## src/rtl/rv_ctrl_pkg.sv

```systemverilog
// rtl/rv_ctrl_pkg.sv - shared opcodes, FSM states and datapath select encodings
package rv_ctrl_pkg;

  localparam logic [6:0] OP_R      = 7'b0110011;
  localparam logic [6:0] OP_I      = 7'b0010011;
  localparam logic [6:0] OP_LOAD   = 7'b0000011;
  localparam logic [6:0] OP_STORE  = 7'b0100011;
  localparam logic [6:0] OP_BRANCH = 7'b1100011;
  localparam logic [6:0] OP_JAL    = 7'b1101111;
  localparam logic [6:0] OP_JALR   = 7'b1100111;
  localparam logic [6:0] OP_LUI    = 7'b0110111;

  typedef enum logic [3:0] {
    FETCH    = 4'd0,
    DECODE   = 4'd1,
    EXEC_R   = 4'd2,
    EXEC_I   = 4'd3,
    ALU_WB   = 4'd4,
    MEM_ADDR = 4'd5,
    MEM_RD   = 4'd6,
    MEM_WB   = 4'd7,
    MEM_WR   = 4'd8,
    BRANCH   = 4'd9,
    JAL      = 4'd10,
    JALR     = 4'd11,
    LUI      = 4'd12,
    TRAP     = 4'd13
  } state_t;

  localparam logic [1:0] ALUOP_ADD    = 2'b00;
  localparam logic [1:0] ALUOP_BRANCH = 2'b01;
  localparam logic [1:0] ALUOP_FUNCT  = 2'b10;

  localparam logic [1:0] SRCA_PC    = 2'd0;
  localparam logic [1:0] SRCA_OLDPC = 2'd1;
  localparam logic [1:0] SRCA_RS1   = 2'd2;
  localparam logic [1:0] SRCA_ZERO  = 2'd3;

  localparam logic [1:0] SRCB_RS2  = 2'd0;
  localparam logic [1:0] SRCB_FOUR = 2'd1;
  localparam logic [1:0] SRCB_IMM  = 2'd2;

  localparam logic [1:0] PCSRC_ALU    = 2'd0;
  localparam logic [1:0] PCSRC_ALUOUT = 2'd1;
  localparam logic [1:0] PCSRC_JALR   = 2'd2;

  localparam logic [1:0] WB_ALUOUT = 2'd0;
  localparam logic [1:0] WB_MDR    = 2'd1;
  localparam logic [1:0] WB_PC     = 2'd2;

endpackage

```

## src/rtl/opcode_decode.sv

```systemverilog
// rtl/opcode_decode.sv - maps an opcode to the first state after DECODE
module opcode_decode
  import rv_ctrl_pkg::*;
(
  input  logic [6:0] opcode,
  output state_t     next_state,
  output logic       is_store
);

  always_comb begin
    next_state = TRAP;
    case (opcode)
      OP_R:              next_state = EXEC_R;
      OP_I:              next_state = EXEC_I;
      OP_LOAD, OP_STORE: next_state = MEM_ADDR;
      OP_BRANCH:         next_state = BRANCH;
      OP_JAL:            next_state = JAL;
      OP_JALR:           next_state = JALR;
      OP_LUI:            next_state = LUI;
      default:           next_state = TRAP;
    endcase
  end

  assign is_store = (opcode == OP_STORE);

endmodule

```

## src/rtl/multicycle_control.sv

```systemverilog
// rtl/multicycle_control.sv - main sequencing FSM for the multicycle RV32I datapath
module multicycle_control
  import rv_ctrl_pkg::*;
#(
  parameter state_t RESET_STATE = FETCH
) (
  input  logic        clk,
  input  logic        rst,
  input  logic [31:0] instr,
  input  logic        zero,
  input  logic        mem_ready,
  output logic        mem_req,
  output logic        mem_we,
  output logic        IorD,
  output logic        IRWrite,
  output logic        PCWrite,
  output logic [1:0]  PCSource,
  output logic [1:0]  ALUSrcA,
  output logic [1:0]  ALUSrcB,
  output logic [1:0]  ALUOp,
  output logic        imm,
  output logic        RegWrite,
  output logic [1:0]  MemtoReg,
  output logic        illegal
);

  state_t state;
  state_t dec_next;
  logic   dec_store;
  logic   unused_instr;

  assign unused_instr = ^instr[31:7];

  opcode_decode u_decode (
    .opcode     (instr[6:0]),
    .next_state (dec_next),
    .is_store   (dec_store)
  );

  always_ff @(posedge clk) begin
    if (rst) begin
      state <= RESET_STATE;
    end else begin
      case (state)
        FETCH:                        if (mem_ready) state <= DECODE;
        DECODE:                       state <= dec_next;
        EXEC_R, EXEC_I, LUI:          state <= ALU_WB;
        MEM_ADDR:                     state <= dec_store ? MEM_WR : MEM_RD;
        MEM_RD:                       if (mem_ready) state <= MEM_WB;
        MEM_WR:                       if (mem_ready) state <= FETCH;
        ALU_WB, MEM_WB, BRANCH,
        JAL, JALR:                    state <= FETCH;
        TRAP:                         state <= TRAP;
        default:                      state <= FETCH;
      endcase
    end
  end

  // Everything is forced low while rst is high so an abandoned request never strobes.
  always_comb begin
    mem_req  = 1'b0;
    mem_we   = 1'b0;
    IorD     = 1'b0;
    IRWrite  = 1'b0;
    PCWrite  = 1'b0;
    PCSource = PCSRC_ALU;
    ALUSrcA  = SRCA_PC;
    ALUSrcB  = SRCB_RS2;
    ALUOp    = ALUOP_ADD;
    imm      = 1'b0;
    RegWrite = 1'b0;
    MemtoReg = WB_ALUOUT;
    illegal  = 1'b0;
    if (!rst) begin
      case (state)
        FETCH: begin
          mem_req = 1'b1;
          ALUSrcB = SRCB_FOUR;
          IRWrite = mem_ready;
          PCWrite = mem_ready;
        end
        DECODE: begin
          ALUSrcA = SRCA_OLDPC;
          ALUSrcB = SRCB_IMM;
        end
        EXEC_R: begin
          ALUSrcA = SRCA_RS1;
          ALUOp   = ALUOP_FUNCT;
        end
        EXEC_I: begin
          ALUSrcA = SRCA_RS1;
          ALUSrcB = SRCB_IMM;
          ALUOp   = ALUOP_FUNCT;
          imm     = 1'b1;
        end
        ALU_WB: RegWrite = 1'b1;
        MEM_ADDR: begin
          ALUSrcA = SRCA_RS1;
          ALUSrcB = SRCB_IMM;
        end
        MEM_RD: begin
          mem_req = 1'b1;
          IorD    = 1'b1;
        end
        MEM_WB: begin
          RegWrite = 1'b1;
          MemtoReg = WB_MDR;
        end
        MEM_WR: begin
          mem_req = 1'b1;
          mem_we  = 1'b1;
          IorD    = 1'b1;
        end
        BRANCH: begin
          ALUSrcA  = SRCA_RS1;
          ALUOp    = ALUOP_BRANCH;
          PCSource = PCSRC_ALUOUT;
          PCWrite  = zero;
        end
        JAL: begin
          PCWrite  = 1'b1;
          PCSource = PCSRC_ALUOUT;
          RegWrite = 1'b1;
          MemtoReg = WB_PC;
        end
        JALR: begin
          ALUSrcA  = SRCA_RS1;
          ALUSrcB  = SRCB_IMM;
          PCSource = PCSRC_JALR;
          PCWrite  = 1'b1;
          RegWrite = 1'b1;
          MemtoReg = WB_PC;
        end
        LUI: begin
          ALUSrcA = SRCA_ZERO;
          ALUSrcB = SRCB_IMM;
        end
        TRAP: illegal = 1'b1;
        default: ;
      endcase
    end
  end

endmodule

```

## config.mk

```make
export PLATFORM = ihp-sg13g2
export DESIGN_NAME = multicycle_control
export DESIGN_NICKNAME = d
export VERILOG_FILES = /design/src/rtl/rv_ctrl_pkg.sv /design/src/rtl/opcode_decode.sv /design/src/rtl/multicycle_control.sv
export SDC_FILE = /design/constraint.sdc
export NUM_CORES = 1
export LEC_CHECK = 0
export BUFFER_PORTS_ARGS = -buffer_cell sg13g2_buf_4
export CAP_MARGIN = 20
export CORE_AREA = 20 20 83 86
export CTS_BUF_LIST = sg13g2_buf_4 sg13g2_buf_8
export DETAILED_ROUTE_END_ITERATION = 8
export DIE_AREA = 0 0 103 106
export SYNTH_ARGS = -nofsm -noshare
export SYNTH_HDL_FRONTEND = slang
export SYNTH_SLANG_ARGS = --single-unit
```

## constraint.sdc

```tcl
create_clock -name clk -period 1.16 [get_ports clk]
set_input_delay 0.232 -clock clk [delete_from_list [all_inputs] [get_ports clk]]
set_output_delay 0.232 -clock clk [all_outputs]
set_load 0.03 [all_outputs]
```

Word level (Yosys, flattened, before mapping)
Cells that the tools add are included.
W data, S select, Z words.
- reductions and logical operators: 12
- multiplexer cells: 32
- equality and inequality tests: 24
- operators by type and width (kind ; number):
    $pmux W4 S7 ; 2
    $eq A4 B4 Y1 const B ; 6
    $eq A7 B6 Y1 const B ; 3
    $eq A7 B7 Y1 const B ; 3
    $eq A4 B3 Y1 const B ; 4
    $mux W4 ; 4
    $pmux W2 S2 ; 4
    $mux W1 ; 15
    $mux W2 ; 5
    $reduce_or A2 Y1 ; 5
    $reduce_or A5 Y1 ; 2
    $eq A4 B2 Y1 const B ; 2
    $eq A7 B2 Y1 const B ; 1
    $eq A7 B5 Y1 const B ; 1
    $ne A2 B2 Y1 const B ; 3
    $pmux W2 S3 ; 1
    $reduce_or A3 Y1 ; 2
    $eq A4 B1 Y1 const B ; 1
    $logic_not A4 Y1 ; 1
    $reduce_or A4 Y1 ; 1
    $pmux W1 S3 ; 1
    $reduce_and A3 Y1 ; 1
- input port bits: 36
- register bits: 4
- logic and storage cells: 69

Depth between registers and ports, before layout
Gate-level depths: netlist of the first run.
- word-level depth: 4
- depth in mapped cells: 6
- depth with buffers taken out: 4

By module
Synthesis of the first run repeated with hierarchy kept, for this count alone.
- cells, all modules: 103
- area, all modules: 1250.0 um^2
- by module, submodules not included (module ; sequential area each (um^2) ; area each (um^2) ; cells each ; instances):
    multicycle_control ; 196.0 ; 1090.4 ; 88 ; 1
    opcode_decode ; 0.0 ; 159.7 ; 15 ; 1

Worst setup path after synthesis of the first run
Ideal clock, no wire load.
- path type: register -> output
- start: register state[2]
- end: output port PCWrite
- slack: -0.163 ns
- stages on the path, launching flop included: 6
- arrival time: 1.091 ns
- buffers on the path: 1
- cell sequence: dfrbpq_1 -> buf_4 -> or2_1 -> nor4_2 -> and2_1 -> or2_1
- word-level cells in the longest chain between the ends: 4
- elaborated cells on any way between the ends: 7
- RTL lines (what ; line ; source):
    start: declaration ; multicycle_control.sv:27 ; state_t state;
    start signal: assignment ; multicycle_control.sv:46 ; DECODE: state <= dec_next;
    start signal: assignment ; multicycle_control.sv:48 ; MEM_ADDR: state <= dec_store ? MEM_WR : MEM_RD;
    $eq A4 B4 Y1 ; multicycle_control.sv:75 ; case (state)
    $reduce_or A2 Y1 (no line) ; - ;
    $pmux W1 S3 * ; multicycle_control.sv:75 ;
    $mux W1 * ; multicycle_control.sv:74 ; if (!rst) begin
    end: declaration ; multicycle_control.sv:16 ; output logic PCWrite,
Mark *: on every way between the ends. The rest lies on a longest branch, timed or not.

Final worst setup path of the first run
- start: register state[0]
- end: output port RegWrite
- word-level cells in the longest chain between the ends: 4
- elaborated cells on any way between the ends: 7
- RTL lines (what ; line ; source):
    $eq A4 B4 Y1 / $eq A4 B3 Y1 (equally long branches) ; multicycle_control.sv:75 ;
    $reduce_or A4 Y1 (no line) * ; - ;
    $mux W1 * ; multicycle_control.sv:75 ;
    $mux W1 * ; multicycle_control.sv:74 ;
    end: declaration ; multicycle_control.sv:22 ; output logic RegWrite,
Marks and branches as above.

==> results of run 1 <==
[Yosys cell counts]
cell type | number | area, um2
a21o_1 | 3 | 38.1
a21oi_1 | 13 | 118
a221oi_1 | 5 | 72.6
a22oi_1 | 5 | 54.2
and2_1 | 6 | 54.4
and3_1 | 4 | 50.8
and4_1 | 2 | 29.0
buf_1 | 1 | 7.26
buf_2 | 4 | 36.3
buf_4 | 3 | 43.5
buf_8 | 1 | 23.6
dfrbpq_1 | 4 | 196
inv_1 | 6 | 32.7
mux2_1 | 2 | 36.3
nand2_1 | 5 | 36.3
nand2b_1 | 3 | 27.2
nand3_1 | 3 | 27.2
nand3b_1 | 1 | 12.7
nand4_1 | 3 | 32.7
nor2_1 | 8 | 58.1
nor2b_1 | 8 | 72.6
nor2b_2 | 2 | 25.4
nor3_1 | 5 | 45.4
nor3_2 | 1 | 16.3
nor4_1 | 1 | 10.9
nor4_2 | 1 | 21.8
o21ai_1 | 4 | 36.3
or2_1 | 4 | 36.3
or3_1 | 2 | 25.4
tiehi | 1 | 7.26
xnor2_1 | 1 | 14.5
xor2_1 | 1 | 14.5
[layer usage]
metal | vias up | routed length (um)
Metal5 | - | 0
Metal4 | 0 | 30
Metal3 | 11 | 1590
Metal2 | 451 | 2070
Metal1 | 513 | -
[power groups by stage]
| stage | Clock [mW] | Sequential (mW) | Combinational (mW) |
|---|---|---|---|
| finish | 0.135 | 0.255 | 0.727 |
| global placement | 0 | 0.249 | 0.579 |
| detailed placement | 0 | 0.250 | 0.590 |
| CTS | 0.135 | 0.253 | 0.657 |
| floorplan | 0 | 0.234 | 0.411 |
| global route | 0.145 | 0.258 | 0.781 |
[logic make-up after synthesis]
group	synth area share (%)
AND/OR/NAND/NOR	44.3
AO/OA/AOI/OAI	24.3
buffers and inverters	10.9
flip-flops	14.9
XOR/XNOR	2.21
multiplexers	2.76
other	0.553
[cell type report]
class | count | area, um2
Fill cell | 235 | 1720
Multi-Input combinational cell | 93 | 1000
Tie cell | 4 | 29.0
Timing Repair Buffer | 57 | 740
Inverter | 6 | 39.9
Sequential cell | 4 | 203
Clock buffer | 3 | 43.5
[how the worst max path moves through the flow]
stage | startpoint | depth (start not counted) | to | slack [ps]
final | state[0] | 5 | RegWrite | 6
after global routing | state[0] | 5 | RegWrite | -40
after CTS | state[3] | 5 | ALUSrcA[1] | 3
after detailed placement | state[0] | 5 | state[3] | 40
after global placement | state[0] | 6 | state[0] | 40
after floorplan | state[2] | 5 | PCWrite | -130
[metrics by stage]
step	utilization, %	cell area, um2	cells	setup TNS (ps)
finish	54.5	2060	167	0
global route	54.5	2060	167	-227
CTS	51.9	1960	164	0
detailed placement	47.5	1790	152	0
global placement	47.5	1790	152	0
floorplan	-	1350	116	-131
[worst max-delay path, cell delays in order (launching register included)]
cell and delay [ps]:
dfrbpq_2 200, nor2b_2 160, a21o_1 130, a22oi_1 50, nor2_1 80, buf_4 120
[timing repair]
item / in CTS / in global routing
resized for setup: 12 / 13
setup buffers: 9 / 3
pin swaps: 1 / 13
setup endpoints to repair: 11 / 11
endpoints found under the hold margin: 0 / 0
==> flow_metrics.tcl, run 1 <==
set metrics [dict create \
    postSynthCellCount 113 \
    drt-vias-per-instance 5.84 \
    mostFrequentLayoutCells "27 x buf_4, 21 x buf_1, 12 x a21oi_1" \
    cts_buffers 3 \
    reg2reg_depth 6 \
    p_int_uw 688 \
    first_global_vias 941 \
    port_buffers 28 \
    metal3_usage_pct 6.95 \
    fin_hold_ws_ps 320 \
    dieArea_um2 10900 \
    io-pin-count 54 \
    max_cap_violations 0 \
    r2r-end "state[3]" \
    drive_gt1_share_pct 34.1 \
    fmax_ghz 0.867 \
    post_drt_wl_per_cell_um 22.1 \
    min_path_cells 3 \
    rr_startpoint "state[0]" \
    setup_viol 0 \
    p_sw_uw 428 \
    die_x_um 103 \
    cts_tree "built" \
    synth_seq_cells 4 \
    start_util_pct 34.8 \
    worstMarginPinSlew_ps 179 \
    clockPowerShare_pct 12.1 \
    status "complete, no violations" \
    path_class "register to output pin" \
    place.gp.congestion 0.529 \
    root_buffer "buf_4" \
    pre_cts_slack_ps 37.4 \
    cp-end-kind "output pin" \
    start_kind "register" \
    syn_area_um2 1310 \
    drtPass1Iterations 4 \
    nets 205 \
    via_count 975 \
    yosysWarnings 1 \
    powerDensity_nw_per_um2 543 \
    top_regs "state x4" \
    maxSlewViolCount 0 \
    fin_ws_ps 6.06 \
    holdPathEnd "state[3]" \
    total_power_mw 1.12 \
    hold_start "mem_ready" \
    clk_pin_slew_worst_paths_ps 30 \
    finalWirelength_mm 3.69 \
    period_minus_slack_ps 1150 \
    hold_violations 0 \
    grt_use_metal2_pct 12.1 \
    grt_pass1_wl_mm 5.67 \
    largest_reg_flops 4 \
    clockBufferDepth 2 \
    drv_fanout 0 \
    cp_max_fo 6 \
    avgSynthCellArea_um2 11.6 \
    ys_seq_area_share_pct 14.9 \
    rows 16 \
    hp-class "input pin to register" \
    p_leak_nw 122 \
    syn2layout_area_growth_pct 56.6 \
    htreeDepth 1 \
    drt-initial-drc-count 22 \
    grt_overflow 0 \
    nWellTaps 0 \
    rsz0062_at_grt "yes" \
    min_period_over_period_pct 99.5 \
    grt_max_degree 9 \
    power_switching_share_pct 38.4 \
    die_h_um 106 \
    busiest_layer "Metal2" \
    drtAntennaViolNets 0 \
    vdd_drop_max_mv 3.77 \
    arrival_ps 920 \
    dp_hpwl_mm 2.92 \
    coreArea_um2 3770 \
    num_antenna_cells 0 \
    clkLatencyLatePin_ps 160 \
    antenna_found_initial 0 \
    largest-register "state" \
    hold_buffers 0 \
    sequentialPowerShare_pct 22.8 \
    rrSetupSlack_ps 70 \
    final_common_cell "buf_4" \
    grt_use_metal4_pct 0 \
    grt_use_total_pct 4.58 \
    combPwrFrac_pct 65.1 \
    ys_types 32 \
    clock-skew-final_ps 3.70 \
    drc 0 \
    cts.sinks 4 \
    max_slew_margin_pct 92.9 \
    cp.required_ps 930 \
]
Power figures use the tool's default switching activity.
==> run 2: changes to the inputs <==
- CELL_PAD_IN_SITES_DETAIL_PLACEMENT: default -> 0
- CELL_PAD_IN_SITES_GLOBAL_PLACEMENT: default -> 2
- CORE_AREA: 20 20 83 86 -> default
- CORE_MARGIN: default -> 20
- CORE_UTILIZATION: default -> 24
- DIE_AREA: 0 0 103 106 -> default
- PLACE_DENSITY_LB_ADDON: default -> 0.1
==> run 2 against run 1 <==
Net effect: the flow now finishes with violations (negative setup slack); total power down 0.61%; via count down 2.5%; flip-flop and latch count unchanged; utilization down 13 points; first-iteration DRC count up 100%; fmax down 2.5%; sequential power about the same; count of clock-buffer cells in the layout unchanged.
==> flow_metrics.tcl, run 2 (synthesis results as in run 1) <==
set metrics [dict create \
    status "complete, but fails checks" \
    violations "negative setup slack" \
    min_period_over_period_pct 102 \
    dp_hpwl_mm 3.03 \
    cts_buffers 3 \
    grt_overflow 0 \
    finalWirelength_mm 3.76 \
    die_x_um 114 \
    p_leak_nw 194 \
    cts_tree "built" \
    syn2layout_area_growth_pct 57.9 \
    largest_reg_flops 4 \
    root_buffer "buf_4" \
    max_cap_violations 0 \
    rsz0062_at_grt "yes" \
    worstMarginPinSlew_ps 184 \
    grt_max_degree 9 \
    fin_tns_setup_ps -35.3 \
    nets 208 \
    port_buffers 28 \
    hold_violations 0 \
    drv_fanout 0 \
    p_int_uw 685 \
    grt_pass1_wl_mm 5.90 \
    clockBufferDepth 2 \
    drtAntennaViolNets 0 \
    total_power_mw 1.11 \
    clk_pin_slew_worst_paths_ps 30 \
    multi_input_area_um2 1030 \
    mostFrequentLayoutCells "30 x buf_4, 21 x buf_1, 11 x a21oi_1" \
    reg2reg_depth 6 \
    htreeDepth 1 \
    start_kind "register" \
    via_count 951 \
    vdd_drop_max_mv 2.70 \
    combPwrFrac_pct 64.9 \
    ff_latch_area_um2 201 \
    place.gp.congestion 0.515 \
    fin_hold_ws_ps 252 \
    drt-vias-per-instance 5.59 \
    top_regs "state x4" \
    first_global_vias 969 \
    coreArea_um2 5000 \
    crit_path_top_delay_cell "dfrbpq_2" \
    fmax_ghz 0.845 \
    clkLatencyLatePin_ps 160 \
    grt_use_total_pct 4.06 \
    power_switching_share_pct 38.3 \
    sequentialPowerShare_pct 22.9 \
    path_class "register to output pin" \
    clock-skew-final_ps 0.938 \
    period_minus_slack_ps 1180 \
    post_drt_wl_per_cell_um 22.1 \
    cp-end-kind "output pin" \
    hp-class "input pin to register" \
    drtPass1Iterations 4 \
    min_path_cells 2 \
    setup_viol 2 \
    io-pin-count 54 \
    max_slew_margin_pct 92.7 \
    largest-register "state" \
    cp.required_ps 930 \
    rows 18 \
    clockPowerShare_pct 12.3 \
    pre_cts_slack_ps 61.0 \
    powerDensity_nw_per_um2 535 \
    maxSlewViolCount 0 \
    drc 0 \
    cp_max_fo 6 \
    nWellTaps 0 \
    antenna_found_initial 0 \
    num_antenna_cells 0 \
    cts.sinks 4 \
    fin_ws_ps -23.3 \
    start_util_pct 26.3 \
    path_cells "or2_1 -> nor4_2 -> and2_2 -> or2_2 -> buf_8" \
    drive_gt1_share_pct 35.9 \
    arrival_ps 950 \
    nFillCells 336 \
    drt-initial-drc-count 45 \
    final_common_cell "buf_4" \
    p_sw_uw 425 \
    dieArea_um2 13000 \
    die_h_um 114 \
    critPathMaxStageDelay_ps 200 \
]
run 2: layout make-up:
class,count,area share [%]
clock buffers,3,2.10
inverters,6,1.66
flip-flops and latches,4,9.71
repair buffers,60,35.7
multi-input cells,93,49.4
tie cells,4,1.40
run 2: worst paths after layout:
kind | start | to | slack, ps
setup reg to reg | state[2] | state[3] | 110
hold / removal | rst | state[3] | 250
setup / recovery | state[2] | PCWrite | -20
hold reg to reg | state[2] | state[1] | 500
run 2: critical path, delay by kind of cell, from the launching register on:
| kind | cells | cell delay (ps) |
|---|---|---|
| simple gates | 4 | 530 |
| buf+inv | 1 | 80 |
| flops | 1 | 200 |
run 2: repair_timing:
action	in CTS	in global routing
endpoints found under the setup margin	12	13
pin swaps	3	5
cloned	0	0
gates resized for setup	14	10
setup buffers	11	5
hold buffers	0	0
run 2: per-stage QoR:
step	instances	util (%)	area, um2
floorplan	116	-	1350
global placement	152	35.5	1780
detailed placement	152	35.5	1780
CTS	166	39.6	1980
global route	170	41.5	2070
finish	170	41.5	2070
run 2: layer usage:
layer / global-route usage, % / part of all wire [%] / wire length (um) / up-vias
Metal2: 10.1 / 53 / 2010 / 420
Metal5: 0 / 0 / 0 / -
Metal3: 6.59 / 45 / 1690 / 14
Metal4: 0 / 1.4 / 54 / 0
Metal1: - / - / - / 517
run 2: power groups by stage:
stage	Clock, mW	Combinational, mW	Sequential [mW]
global placement	0	0.582	0.253
finish	0.136	0.720	0.254
floorplan	0	0.411	0.234
CTS	0.137	0.666	0.259
global route	0.147	0.783	0.256
detailed placement	0	0.580	0.253
==> run 3: changes to the inputs <==
- CORE_ASPECT_RATIO: default -> 1.25
- TNS_END_PERCENT: default -> 10
==> run 3 against run 2 <==
Net effect: the run still ends with negative setup slack unresolved; cell count down 2.9%; clock power down 5%; design area down 0.53%; total power up 0.67%; critical path depth unchanged; combinational power up 0.7%; via count down 0.84%; largest cell class unchanged.
==> flow_metrics.tcl, run 3 (synthesis results as in run 1) <==
set metrics [dict create \
    drt-vias-per-instance 5.72 \
    violations "negative setup slack" \
    final_common_cell "buf_4" \
    worstMarginPinSlew_ps 189 \
    rsz0062_at_grt "yes" \
    min_period_over_period_pct 100 \
    drtAntennaViolNets 0 \
    utilization_pct 39.5 \
    clock-skew-final_ps 0.805 \
    die_x_um 106 \
    via_count 943 \
    period_minus_slack_ps 1160 \
    p_leak_nw 208 \
    syn2layout_area_growth_pct 57.0 \
    cts_tree "built" \
    largest_reg_flops 4 \
    dieArea_um2 13000 \
    grt_max_degree 9 \
    drive_gt1_share_pct 34.5 \
    port_buffers 28 \
    grt_use_total_pct 4.00 \
    setup_viol 1 \
    num_antenna_cells 0 \
    start_util_pct 25.2 \
    max_slew_margin_pct 92.5 \
    metal3_usage_pct 5.90 \
    total_power_mw 1.12 \
    arrival_ps 930 \
    fin_ws_ps -0.396 \
    dp_hpwl_mm 3.10 \
    hp-class "input pin to register" \
    nets 203 \
    multi_input_area_um2 1010 \
    grt_use_metal4_pct 0 \
    place.gp.congestion 0.494 \
    clkLatencyLatePin_ps 150 \
    post_drt_wl_per_cell_um 22.9 \
    cp.required_ps 930 \
    antenna_found_initial 0 \
    htreeDepth 1 \
    fin_hold_ws_ps 332 \
    largest-register "state" \
    maxSlewViolCount 0 \
    hold_violations 0 \
    clockBufferDepth 2 \
    rows 21 \
    mostFrequentLayoutCells "28 x buf_4, 19 x buf_1, 12 x a21oi_1" \
    root_buffer "buf_4" \
    coreArea_um2 5220 \
    start_kind "register" \
    die_h_um 123 \
    drc 0 \
    vdd_drop_max_mv 2.19 \
    drv_fanout 0 \
    pre_cts_slack_ps 56.5 \
    drtPass1Iterations 4 \
    first_global_vias 968 \
    cts.sinks 4 \
    grt_use_metal2_pct 10.6 \
    drt-initial-drc-count 32 \
    cp-end-kind "output pin" \
    ff_latch_area_um2 203 \
    top_regs "state x4" \
    cts_buffers 3 \
    fin_tns_setup_ps -0.396 \
    io-pin-count 54 \
    path_class "register to output pin" \
    grt_pass1_wl_mm 5.92 \
    nWellTaps 0 \
    clk_pin_slew_worst_paths_ps 30 \
    powerDensity_nw_per_um2 542 \
    grt_overflow 0 \
    status "complete, but fails checks" \
    finalWirelength_mm 3.78 \
    max_cap_violations 0 \
    nFillCells 363 \
    cp_max_fo 4 \
    fmax_ghz 0.862 \
    busiest_layer "Metal2" \
]
-- run 3: cell count changes in the layout (fill, tap and decap cells not counted), sizes merged --
| cell | delta |
|---|---|
| buf | -5 |
-- run 3: path summary, 6_finish.rpt --
| path | from | end | slack, ps | cells after the start |
|---|---|---|---|---|
| setup / recovery | state[0] | ALUSrcA[0] | -0.4 | 5 |
| hold / removal | mem_ready | state[3] | 330 | 3 |
| setup reg to reg | state[2] | state[3] | 100 | 6 |
| hold reg to reg | state[1] | state[1] | 520 | 4 |
-- run 3: what timing repair did --
| action | 4_1_cts | 5_1_grt |
|---|---|---|
| gates resized for setup | 11 | 13 |
| hold buffers | 0 | 0 |
| pin swaps | 5 | 2 |
| setup buffers | 4 | 1 |
| endpoints found under the setup margin | 16 | 13 |
-- run 3: power breakdown --
group	switching [mW]	total, mW	internal, mW
clock	0.0347	0.129	0.0937
combinational	0.349	0.725	0.376
sequential	0.0318	0.264	0.232
total	0.415	1.12	0.702
-- run 3: routing by layer --
metal | vias to the layer above | wire (um)
Metal1 | 506 | -
Metal3 | 14 | 1500
Metal2 | 423 | 2240
Metal5 | - | 0
Metal4 | 0 | 42
-- run 3: final cells by class --
| type | count | share of cell area, % |
|---|---|---|
| clock buffer | 3 | 2.11 |
| timing repair buffer | 55 | 36.1 |
| inverter | 6 | 1.67 |
| sequential | 4 | 9.85 |
| multi-input combinational | 93 | 48.8 |
| tie | 4 | 1.41 |
-- run 3: stage by stage --
stage	std cells	instance area [um2]
final	165	2060
after global routing	165	2060
after CTS	164	1980
after detailed placement	157	1820
after global placement	157	1820
after floorplan	116	1340
-- run 3: critical path, stage by stage (launching register included) --
cell and delay, ps:
dfrbpq_2 210, nor2b_2 150, buf_8 100, a21oi_1 80, nor3_2 100, buf_4 140
